[src/rtl/user_pkg.sv]
// Shared user-domain definitions: scratchpad placement, error pattern,
// demux port assignment and the response tuple carried by the response queue.
package user_pkg;

    localparam logic [31:0] ScratchpadBase        = 32'h0001_0000;
    localparam int unsigned ScratchpadWords       = 64;
    localparam logic [31:0] ScratchpadErrData     = 32'hBADCAB1E;
    localparam int unsigned ScratchpadMaxIdWidth  = 8;

    // Demux port index and address rule used by user_addr_map.
    localparam int unsigned UserDemuxScratchpadIdx = 1;
    localparam logic [31:0] ScratchpadEnd          = ScratchpadBase + ScratchpadWords * 4;

    typedef struct packed {
        logic [31:0]                     rdata;
        logic [ScratchpadMaxIdWidth-1:0] rid;
        logic                            err;
    } scratchpad_rsp_t;

endpackage

[src/rtl/user_obi_rsp_fifo.sv]
// In-order response queue for user-domain OBI subordinates.
// Push is ignored when full, pop is ignored when empty; head is the oldest entry.
module user_obi_rsp_fifo #(
    parameter int unsigned Depth = 2,
    parameter type         T     = logic [7:0]
) (
    input  logic clk_i,
    input  logic rst_i,
    input  logic i_push,
    input  T     i_data,
    input  logic i_pop,
    output logic o_full,
    output logic o_empty,
    output T     o_head
);

    localparam int unsigned PtrW = (Depth > 1) ? $clog2(Depth) : 1;
    localparam int unsigned CntW = $clog2(Depth + 1);

    T               r_mem [Depth];
    logic [PtrW-1:0] r_wptr;
    logic [PtrW-1:0] r_rptr;
    logic [CntW-1:0] r_count;

    logic            w_push_ok;
    logic            w_pop_ok;
    logic [CntW-1:0] w_count_nxt;

    function automatic logic [PtrW-1:0] ptr_inc(input logic [PtrW-1:0] ptr);
        if (ptr == PtrW'(Depth - 1)) begin
            return '0;
        end
        return ptr + PtrW'(1);
    endfunction

    assign o_full    = (r_count == CntW'(Depth));
    assign o_empty   = (r_count == '0);
    assign w_push_ok = i_push & ~o_full;
    assign w_pop_ok  = i_pop & ~o_empty;
    assign o_head    = r_mem[r_rptr];

    always_comb begin
        w_count_nxt = r_count;
        case ({w_push_ok, w_pop_ok})
            2'b10:   w_count_nxt = r_count + CntW'(1);
            2'b01:   w_count_nxt = r_count - CntW'(1);
            default: w_count_nxt = r_count;
        endcase
    end

    always_ff @(posedge clk_i) begin
        if (rst_i) begin
            r_wptr  <= '0;
            r_rptr  <= '0;
            r_count <= '0;
        end else begin
            if (w_push_ok) begin
                r_wptr <= ptr_inc(r_wptr);
            end
            if (w_pop_ok) begin
                r_rptr <= ptr_inc(r_rptr);
            end
            r_count <= w_count_nxt;
        end
    end

    // Storage carries no reset; only the pointers define validity.
    always_ff @(posedge clk_i) begin
        if (w_push_ok) begin
            r_mem[r_wptr] <= i_data;
        end
    end

endmodule

[src/rtl/user_obi_scratchpad.sv]
// OBI subordinate backed by a word-addressed scratchpad; reads and byte-enabled
// writes are answered in order through a bounded response queue.
module user_obi_scratchpad
    import user_pkg::*;
#(
    parameter int unsigned          AddrWidth   = 32,
    parameter int unsigned          DataWidth   = 32,
    parameter int unsigned          IdWidth     = 1,
    parameter logic [AddrWidth-1:0] BaseAddr    = AddrWidth'(ScratchpadBase),
    parameter int unsigned          NumWords    = 64,
    parameter int unsigned          NumMaxTrans = 2
) (
    input  logic                   clk_i,
    input  logic                   rst_i,
    input  logic                   obi_req_i,
    output logic                   obi_gnt_o,
    input  logic [AddrWidth-1:0]   obi_addr_i,
    input  logic                   obi_we_i,
    input  logic [DataWidth/8-1:0] obi_be_i,
    input  logic [DataWidth-1:0]   obi_wdata_i,
    input  logic [IdWidth-1:0]     obi_aid_i,
    output logic                   obi_rvalid_o,
    input  logic                   obi_rready_i,
    output logic [DataWidth-1:0]   obi_rdata_o,
    output logic [IdWidth-1:0]     obi_rid_o,
    output logic                   obi_err_o
);

    localparam int unsigned IdxW     = $clog2(NumWords);
    localparam int unsigned NumBytes = DataWidth / 8;

    logic [AddrWidth-1:0] w_off;
    logic                 w_in_range;
    logic [IdxW-1:0]      w_idx;
    logic                 w_accept;
    logic                 w_wr_en;
    logic [DataWidth-1:0] w_rd_word;
    scratchpad_rsp_t      w_push_rsp;
    scratchpad_rsp_t      w_head;
    logic                 w_full;
    logic                 w_empty;
    logic                 w_rvalid;
    logic                 w_pop;
    logic                 w_unused;

    // Addresses below BaseAddr wrap to a huge offset and fall out of range.
    assign w_off      = obi_addr_i - BaseAddr;
    assign w_in_range = (w_off < AddrWidth'(NumWords * 4));
    assign w_idx      = w_off[IdxW+1:2];

    assign obi_gnt_o = obi_req_i & ~rst_i & ~w_full;
    assign w_accept  = obi_req_i & obi_gnt_o;
    assign w_wr_en   = w_accept & obi_we_i & w_in_range;

    // One storage lane per byte so each enable writes its own array.
    for (genvar gi = 0; gi < NumBytes; gi++) begin : g_lane
        logic [7:0] r_lane [NumWords];

        always_ff @(posedge clk_i) begin
            if (w_wr_en && obi_be_i[gi]) begin
                r_lane[w_idx] <= obi_wdata_i[gi*8 +: 8];
            end
        end

        assign w_rd_word[gi*8 +: 8] = r_lane[w_idx];
    end

    always_comb begin
        w_push_rsp       = '0;
        w_push_rsp.rid   = ScratchpadMaxIdWidth'(obi_aid_i);
        if (!w_in_range) begin
            w_push_rsp.rdata = ScratchpadErrData;
            w_push_rsp.err   = 1'b1;
        end else if (obi_we_i) begin
            w_push_rsp.rdata = '0;
        end else begin
            w_push_rsp.rdata = w_rd_word;
        end
    end

    user_obi_rsp_fifo #(
        .Depth (NumMaxTrans),
        .T     (scratchpad_rsp_t)
    ) u_rsp_fifo (
        .clk_i   (clk_i),
        .rst_i   (rst_i),
        .i_push  (w_accept),
        .i_data  (w_push_rsp),
        .i_pop   (w_pop),
        .o_full  (w_full),
        .o_empty (w_empty),
        .o_head  (w_head)
    );

    assign w_rvalid     = ~w_empty & ~rst_i;
    assign w_pop        = w_rvalid & obi_rready_i;
    assign obi_rvalid_o = w_rvalid;
    assign obi_rdata_o  = w_rvalid ? DataWidth'(w_head.rdata) : '0;
    assign obi_rid_o    = w_rvalid ? IdWidth'(w_head.rid) : '0;
    assign obi_err_o    = w_rvalid & w_head.err;

    assign w_unused = ^{w_off[1:0], w_off[AddrWidth-1:IdxW+2], w_head.rid};

endmodule

[config.mk]
export PLATFORM = asap7
export DESIGN_NAME = user_obi_scratchpad
export DESIGN_NICKNAME = d
export VERILOG_FILES = /design/src/rtl/user_pkg.sv /design/src/rtl/user_obi_rsp_fifo.sv /design/src/rtl/user_obi_scratchpad.sv
export SDC_FILE = /design/constraint.sdc
export NUM_CORES = 2
export LEC_CHECK = 0
export BUFFER_PORTS_ARGS = -buffer_cell BUFx2_ASAP7_75t_R
export CELL_PAD_IN_SITES_DETAIL_PLACEMENT = 0
export CELL_PAD_IN_SITES_GLOBAL_PLACEMENT = 2
export CORE_ASPECT_RATIO = 1.75
export CORE_MARGIN = 1
export CORE_UTILIZATION = 35
export CORNER = BC
export CTS_BUF_LIST = BUFx4_ASAP7_75t_R BUFx8_ASAP7_75t_R BUFx16f_ASAP7_75t_R
export CTS_CLUSTER_DIAMETER = 50
export DETAILED_ROUTE_END_ITERATION = 10
export GPL_TIMING_DRIVEN = 0
export PLACE_DENSITY_LB_ADDON = 0.15
export SLEW_MARGIN = 10
export SYNTH_ARGS = -nofsm -noshare
export SYNTH_HDL_FRONTEND = slang
export SYNTH_SLANG_ARGS = --single-unit
[constraint.sdc]
# times in ps, capacitances in fF
create_clock -name clk_i -period 420 [get_ports clk_i]
set_input_delay 84 -clock clk_i [delete_from_list [all_inputs] [get_ports clk_i]]
set_output_delay 84 -clock clk_i [all_outputs]
set_load 0.5 [all_outputs]
[asap7_excerpts/config.mk]
# Excerpt of asap7/config.mk
# A value set with ?= is a default, which the design's own settings replace.
export DONT_USE_CELLS          = *x1p*_ASAP7* *xp*_ASAP7*
export DONT_USE_CELLS          += SDF* ICG*
export MIN_ROUTING_LAYER       ?= M2
export MIN_CLK_ROUTING_LAYER   ?= M4
export MAX_ROUTING_LAYER       ?= M7
[asap7_excerpts/tech.lef]
# Excerpt of asap7/lef/asap7_tech_1x_201209.lef
LAYER M2
  TYPE ROUTING ;
  DIRECTION HORIZONTAL ;
  WIDTH 0.018 ;
  PITCH 0.045 0.036 ;
END M2
LAYER M3
  TYPE ROUTING ;
  DIRECTION VERTICAL ;
  PITCH 0.036 ;
  WIDTH 0.018 ;
END M3
LAYER M4
  TYPE ROUTING ;
  DIRECTION HORIZONTAL ;
  PITCH 0.048 ;
  WIDTH 0.024 ;
END M4
LAYER M5
  TYPE ROUTING ;
  DIRECTION VERTICAL ;
  PITCH 0.048 ;
  WIDTH 0.024 ;
END M5
LAYER M6
  TYPE ROUTING ;
  DIRECTION HORIZONTAL ;
  PITCH 0.064 ;
  WIDTH 0.032 ;
END M6
LAYER M7
  TYPE ROUTING ;
  DIRECTION VERTICAL ;
  PITCH 0.064 ;
  WIDTH 0.032 ;
  TYPE ROUTING ;
  DIRECTION VERTICAL ;
END M7
# Excerpt of asap7/lef/asap7sc7p5t_28_R_1x_220121a.lef
SITE asap7sc7p5t
  CLASS CORE ;
  SIZE 0.054 BY 0.270 ;
END asap7sc7p5t
[asap7_excerpts/setRC.tcl]
# Excerpt of asap7/setRC.tcl
# kohm/um and fF/um, for estimates until the routed wires are extracted.
set_layer_rc -layer M2 -resistance 4.62311E-02 -capacitance 1.84542E-01
set_layer_rc -layer M3 -resistance 3.63251E-02 -capacitance 1.53955E-01
set_layer_rc -layer M4 -resistance 2.03083E-02 -capacitance 1.89434E-01
set_layer_rc -layer M5 -resistance 1.93005E-02 -capacitance 1.71593E-01
set_layer_rc -layer M6 -resistance 1.18619E-02 -capacitance 1.76146E-01
set_layer_rc -layer M7 -resistance 1.25311E-02 -capacitance 1.47030E-01
set_wire_rc -signal -resistance 3.23151E-02 -capacitance 1.73323E-01
set_wire_rc -clock -resistance 5.13971E-02 -capacitance 1.44549E-01
[asap7_excerpts/cells.lib]
/* Excerpt of the cell library that the flow read, with its values unchanged. It holds, for a
   selection of cell families, the type with the most instances after synthesis. It also covers part
   of the worst setup path after layout. Delay tables are given for some arcs of that path. All
   files have the units and conditions of the first. Everything else is left out. */
/* asap7/lib/NLDM/asap7sc7p5t_INVBUF_RVT_FF_nldm_220122.lib.gz */
library (asap7sc7p5t_INVBUF_RVT_FF_nldm_211120) {
  delay_model : table_lookup;
  capacitive_load_unit (1,ff);
  leakage_power_unit : "1pW";
  time_unit : "1ps";
  voltage_unit : "1V";
  nom_temperature : 0;
  nom_voltage : 0.77;
  operating_conditions (PVT_0P77V_0C) {
    process : 1;
    temperature : 0;
    voltage : 0.77;
  }
  lu_table_template (delay_template_7x7_x1) {
    variable_1 : input_net_transition;
    variable_2 : total_output_net_capacitance;
  }
  cell (BUFx2_ASAP7_75t_R) {
    area : 0.0729;
    pin (Y) {
      direction : output;
      function : "A";
      timing () {
        related_pin : "A";
        timing_sense : positive_unate;
        timing_type : combinational;
        cell_fall (delay_template_7x7_x1) {
          index_1 ("5, 10, 20, 40, 80, 160, 320");
          index_2 ("1.44, 2.88, 5.76, 11.52, 23.04, 46.08, 92.16");
          values ( \
            "13.3951, 15.6055, 19.421, 26.363, 39.8217, 66.6058, 120.096", \
            "15.033, 17.2451, 21.0313, 27.9712, 41.4448, 68.2199, 121.71", \
            "18.1586, 20.3794, 24.1683, 31.066, 44.5322, 71.325, 124.821", \
            "22.9131, 25.2633, 29.1814, 36.1697, 49.6531, 76.4239, 129.922", \
            "29.5341, 32.0679, 36.0939, 43.2757, 56.7233, 83.4518, 136.725", \
            "38.7051, 41.5085, 45.8997, 53.2235, 66.7106, 93.3994, 146.873", \
            "51.8613, 55.0698, 59.9474, 67.7138, 81.4166, 108.192, 161.789" \
          );
        }
      }
    }
    pin (A) {
      direction : input;
      capacitance : 0.577042;
      rise_capacitance : 0.577042;
      fall_capacitance : 0.576706;
    }
  }
}
/* asap7/lib/NLDM/asap7sc7p5t_OA_RVT_FF_nldm_211120.lib.gz */
library (asap7sc7p5t_OA_RVT_FF_nldm_211120) {
  lu_table_template (delay_template_7x7_x1) {
    variable_1 : input_net_transition;
    variable_2 : total_output_net_capacitance;
  }
  cell (OA211x2_ASAP7_75t_R) {
    area : 0.11664;
    pin (Y) {
      direction : output;
      function : "(A1 * B * C) + (A2 * B * C)";
      timing () {
        related_pin : "A2";
        timing_sense : positive_unate;
        timing_type : combinational;
        cell_fall (delay_template_7x7_x1) {
          index_1 ("5, 10, 20, 40, 80, 160, 320");
          index_2 ("1.44, 2.88, 5.76, 11.52, 23.04, 46.08, 92.16");
          values ( \
            "22.2619, 25.0591, 29.6048, 37.3094, 51.3001, 78.3218, 131.979", \
            "23.5575, 26.3436, 30.8953, 38.6125, 52.609, 79.6357, 133.335", \
            "26.6167, 29.4031, 33.9049, 41.622, 55.6125, 82.6471, 136.315", \
            "32.2548, 35.0184, 39.5436, 47.3294, 61.2242, 88.2751, 141.917", \
            "40.6716, 43.6046, 48.3554, 56.2732, 70.4795, 97.5142, 151.143", \
            "52.8442, 56.0481, 61.1071, 69.2472, 83.2346, 110.642, 164.012", \
            "70.808, 74.3536, 79.8881, 88.4913, 102.952, 129.892, 183.625" \
          );
        }
      }
    }
    pin (A1) {
      direction : input;
      capacitance : 0.541166;
      rise_capacitance : 0.536639;
      fall_capacitance : 0.541166;
    }
    pin (A2) {
      direction : input;
      capacitance : 0.570419;
      rise_capacitance : 0.570067;
      fall_capacitance : 0.570419;
    }
    pin (B) {
      direction : input;
      capacitance : 0.437017;
      rise_capacitance : 0.437017;
      fall_capacitance : 0.430291;
    }
    pin (C) {
      direction : input;
      capacitance : 0.447261;
      rise_capacitance : 0.447261;
      fall_capacitance : 0.439142;
    }
  }
  cell (OA21x2_ASAP7_75t_R) {
    area : 0.10206;
    leakage_power () {
      value : 118.393;
    }
    pin (Y) {
      direction : output;
      function : "(A1 * B) + (A2 * B)";
    }
    pin (A1) {
      direction : input;
      capacitance : 0.618357;
      rise_capacitance : 0.61012;
      fall_capacitance : 0.618357;
    }
    pin (A2) {
      direction : input;
      capacitance : 0.64849;
      rise_capacitance : 0.64849;
      fall_capacitance : 0.648421;
    }
    pin (B) {
      direction : input;
      capacitance : 0.636321;
      rise_capacitance : 0.636321;
      fall_capacitance : 0.629252;
    }
  }
}
/* asap7/lib/NLDM/asap7sc7p5t_SIMPLE_RVT_FF_nldm_211120.lib.gz */
library (asap7sc7p5t_SIMPLE_RVT_FF_nldm_250407) {
  cell (NAND2x1_ASAP7_75t_R) {
    area : 0.08748;
    cell_leakage_power : 73.0228;
    leakage_power () {
      value : 73.0228;
    }
    pin (Y) {
      direction : output;
      function : "(!A) + (!B)";
    }
    pin (A) {
      direction : input;
      capacitance : 1.07898;
      rise_capacitance : 1.07898;
      fall_capacitance : 1.04531;
    }
    pin (B) {
      direction : input;
      capacitance : 1.08055;
      rise_capacitance : 1.07894;
      fall_capacitance : 1.08055;
    }
  }
}
/* asap7/lib/NLDM/asap7sc7p5t_SEQ_RVT_FF_nldm_220123.lib */
library (asap7sc7p5t_SEQ_RVT_FF_nldm_220123) {
  cell (DFFHQNx1_ASAP7_75t_R) {
    area : 0.2916;
    leakage_power () {
      value : 150.698;
    }
    pin (QN) {
      direction : output;
      function : "IQN";
    }
    pin (CLK) {
      direction : input;
      capacitance : 0.52201;
      rise_capacitance : 0.517449;
      fall_capacitance : 0.52201;
    }
    pin (D) {
      direction : input;
      capacitance : 0.62135;
      rise_capacitance : 0.62135;
      fall_capacitance : 0.619256;
    }
    ff (IQN,IQNN) {
      clocked_on : "CLK";
      next_state : "!D";
    }
  }
}
# Cells and area after synthesis, for the excerpt's cell types

Instances and area:

| library cell                  | count  | area of all instances (µm²) |
|---|---|---|
| DFFHQNx1                      | 2,121  | 618.484 |
| NAND2x1                       | 2,013  | 176.097 |
| OA21x2                        | 1,710  | 174.523 |
| BUFx2                         | 730    | 53.217 |
| OA211x2                       | 244    | 28.460 |
| types not in the excerpt (37) | 3,879  | 415.559 |
| all cells                     | 10,697 | 1,466.340 |

# Worst setup path after layout, arc by arc

With extracted wires. A load is pins plus wire; the timer also models wire resistance, so a delay can differ from the table's value at that load.

Path kind: input-to-reg
Arrival at the input port: 84.0 ps

Arc by arc:

| library cell | arc   | transitions | wire delay to the input (ps) | input slew (ps) | fanout | load capacitance (fF) | cell delay (ps) |
|---|---|---|---|---|---|---|---|
| BUFx2        | A->Y  | fall->fall  | 0.1                          | 0.2             | 8      | 12.67                 | 20.3 |
| BUFx2        | A->Y  | fall->fall  | 10.2                         | 49.2            | 10     | 9.75                  | 34.5 |
| BUFx2        | A->Y  | fall->fall  | 2.5                          | 31.2            | 10     | 32.19                 | 51.2 |
| BUFx2        | A->Y  | fall->fall  | 16.2                         | 103.6           | 10     | 33.50                 | 54.0 |
| BUFx2        | A->Y  | fall->fall  | 44.1                         | 162.2           | 10     | 23.64                 | 61.1 |
| OA211x2      | A2->Y | fall->fall  | 17.9                         | 87.9            | 1      | 0.70                  | 40.3 |
| OR4x1        | B->Y  | fall->fall  | 0.0                          | 11.8            | 1      | 3.61                  | 34.1 |
| AOI22x1      | B1->Y | fall->rise  | 1.4                          | 26.1            | 1      | 0.73                  | 13.6 |
| AND4x1       | A->Y  | rise->rise  | 0.1                          | 28.4            | 2      | 9.73                  | 47.5 |
| OAI22x1      | B2->Y | rise->fall  | 8.7                          | 72.7            | 1      | 0.78                  | 13.2 |

Arrival: 555.1 ps
Data required time: 511.6 ps
Path slack: -43.5 ps

==> flow_summary.json <==
{
  "status": "finished with violations",
  "violations": "setup timing",
  "cpPeakStageDelay_ps": 61,
  "path_cells": "BUFx2, BUFx2, BUFx2, BUFx2, BUFx2, OA211x2, OR4x1, AOI22x1, AND4x1, OAI22x1",
  "worst_path_max_delay_cell": "BUFx2",
  "fmax_mhz": 2160,
  "rows": 316,
  "rr_worst_depth": 12,
  "dp.cells": 11600,
  "drt_iter0_markers": 3025,
  "die_w_um": 50.9,
  "stdcell_area_sq_um": 1550,
  "tritoncts": "done",
  "globalRouteTotalUtil": 0.231,
  "cp.required_ps": 512,
  "hp-class": "input pin to register",
  "end_kind": "register",
  "cap_violations": 0,
  "hold_viol_final": 0,
  "setup_viol": 47,
  "io_buffers": 68,
  "synthXorXnorAreaFrac": 0,
  "area_growth_pct": 5.47,
  "synth.ff_latch_count": 2121,
  "postRouteAntennaNets": 0,
  "wl_m4_mm": 12.6,
  "synth_comb_area_leader": "compound AO/OA/AOI/OAI gates",
  "wl_m3_mm": 42.6,
  "synth_simple_gate_area_frac": 0.212,
  "setup_ws_ps": -43.5,
  "slew_headroom": 0.119,
  "cts.path.max_buffers": 3,
  "period_share": 1.10,
  "final_common_cell": "DFFHQNx1",
  "die_area_sq_um": 4460,
  "synth_compound_area_frac": 0.267,
  "syn-cell-area_sq_um": 1470,
  "overflow": 0,
  "path_max_fanout": 10,
  "dr.pass1.iters": 6,
  "cts.clk_slew.worst_paths_ps": 23,
  "die_y_um": 87.6,
  "wl_mm": 90.2,
  "crit_path_start_kind": "input pin",
  "drcViolationCount": 0,
  "syn_area_per_cell_sq_um": 0.137,
  "yosysWarnings": 1,
  "cts_setup_buffers": 0,
  "grt_pass1_vias": 93200,
  "fin_crit_ps": 463,
  "finalNetCount": 11000,
  "ioPinCount": 110,
  "final_cells": 11800,
  "final_util": 0.371,
  "rsz0062_at_grt": "false",
  "cts_sinks": 2121,
  "synthCells": 10700,
  "clkLatencyLatePin_ps": 115,
  "total_power_mw": 15.4,
  "path_class": "input pin to register",
  "dpl_worst_slack_ps": -181,
  "wl_m2_mm": 24.9,
  "cts_buffers": 104,
  "clockRootBuffer": "BUFx16f",
  "skew_ps": 22.1,
  "vias_per_cell": 10.8,
  "leakage_nw": 1160,
  "synthAdderAreaFrac": 0,
  "start_util": 0.352,
  "syn_nets": 10800,
  "synth_seq_area_share": 0.422,
  "gp_congestion": 0.723,
  "layout-drive-gt1-share": 0.375,
  "grt_start_max_net_pins": 28,
  "drv_slew": 0,
  "hold_depth": 5,
  "worst_pin_slew_ps": 282,
  "arrival_ps": 555,
  "htreeDepth": 3,
  "placed_area_sq_um": 1490,
  "n_antenna_cell": 0,
  "p_per_area_nw_per_um2": 9930,
  "vias": 128000,
  "hpwl_mm": 62.7,
  "wl_per_cell_um": 7.62,
  "core_sq_um": 4170,
  "grt_pass1_wl_mm": 107,
  "final_cell_mix": "DFFHQNx1 (2121), NAND2x1 (2008), OA21x2 (1710)",
  "ir_worst_vdd_mv": 7.06,
  "ys_types": 42,
  "cp_common_cell": "BUFx2"
}
==> cell usage after synthesis <==
cell | count | share of area
OAI22x1 | 249 | 0.025
OA33x2 | 16 | 0.0016
OR3x1 | 388 | 0.023
BUFx4f | 1 | 0.000080
AOI211x1 | 7 | 0.00084
OA211x2 | 244 | 0.019
OA222x2 | 41 | 0.0049
AND3x1 | 86 | 0.0051
BUFx3 | 169 | 0.010
AO31x2 | 14 | 0.0022
AO33x2 | 30 | 0.0030
AND4x1 | 40 | 0.0028
NAND2x1 | 2013 | 0.12
AO211x2 | 6 | 0.00095
AOI21x1 | 67 | 0.0053
NOR2x1 | 488 | 0.029
AO221x1 | 56 | 0.0056
AOI221x1 | 3 | 0.00042
AND2x2 | 213 | 0.013
BUFx12f | 132 | 0.024
OA31x2 | 41 | 0.0061
OA21x2 | 1710 | 0.12
OA22x2 | 145 | 0.014
OR5x1 | 17 | 0.0014
AO222x2 | 26 | 0.0031
OR2x2 | 80 | 0.0048
AO21x1 | 658 | 0.039
BUFx2 | 730 | 0.036
OAI21x1 | 85 | 0.0068
DFFHQNx1 | 2121 | 0.42
AOI22x1 | 23 | 0.0023
AND5x1 | 3 | 0.00024
NOR3x1 | 4 | 0.00044
INVx1 | 338 | 0.010
AO22x1 | 15 | 0.0013
OR3x2 | 1 | 0.000070
OR4x1 | 170 | 0.012
NAND2x2 | 2 | 0.00020
NAND3x1 | 3 | 0.00033
INVx2 | 1 | 0.000040
BUFx6f | 190 | 0.019
AO32x1 | 71 | 0.0056
==> per-stage QoR <==
stage / setup TNS, ps / hold slack [ps]
2_1_floorplan: 0 / 34.5
3_3_place_gp: -20025 / 35.3
3_5_place_dp: -19769 / 35.7
4_1_cts: 0 / 0.617
5_1_grt: 0 / 31.6
6_report: -946 / 33.3
==> state kept, by name, summed over array words and instances, names as in the netlist, named ones only <==
register	count
u_rsp_fifo.r_wptr	1
u_rsp_fifo.r_rptr	1
u_rsp_fifo.r_count	2
g_lane.r_lane	2048
u_rsp_fifo.r_mem	68
==> worst paths after layout <==
kind | start | end | slack, ps
min reg2reg | u_rsp_fifo.r_mem[1][19]$_DFFE_PP_ | u_rsp_fifo.r_mem[1][19]$_DFFE_PP_ | 36
max reg2reg | u_rsp_fifo.r_count[0]$_SDFFE_PP0P_ | g_lane[2].r_lane[10][6]$_DFFE_PP_ | 48
max | obi_addr_i[2] | u_rsp_fifo.r_mem[1][2]$_DFFE_PP_ | -43
min | obi_rready_i | register | 33
==> logic make-up (layout without fill, tap and decap cells) <==
family,after synthesis,in the layout
and+or+nand+nor,3508,3508
AOI/OAI and AO/OA,3507,3507
DFF,2121,2121
buffers and inverters,1561,1906
==> timing repair <==
item,in CTS,in global routing
hold buffers,90,0
setup endpoints to repair,12,35
pin swaps,0,1
cloned,0,0
hold endpoints to repair,289,0
gates resized for setup,4,30
==> final cells by class <==
cell class | instances | area [sq um]
plain buffers | 1220 | 131
clock buffers | 141 | 40.6
clock inverters | 48 | 4.33
fillers | 19600 | 2620
inverters | 339 | 14.8
multi-input cells | 7015 | 703
flip-flops and latches | 2121 | 618
well taps | 791 | 23.1
repair buffers | 158 | 11.5
==> worst max-delay path, delay by kind of cell <==
family,cells,cell delay [ps]
simple gates,2,82
buf+inv,5,221
compound gates,3,67
==> layer usage <==
metal  up-vias  track usage  part of all wire
M7           -     0.000576           0.00039
M6          10     0.000249           0.00076
M5          86        0.153              0.11
M4        2888        0.121              0.14
M3       13400        0.470              0.47
M2       74200        0.391              0.28
M1       36900            -                 -
==> power by group <==
part / switching [mW] / internal [mW] / leakage [nW]
Clock: 3.03 / 2.80 / 43.4
Sequential: 0.0112 / 7.59 / 264
Combinational: 1.39 / 0.531 / 853
Total: 4.43 / 10.9 / 1160
Power figures use the tool's default switching activity.
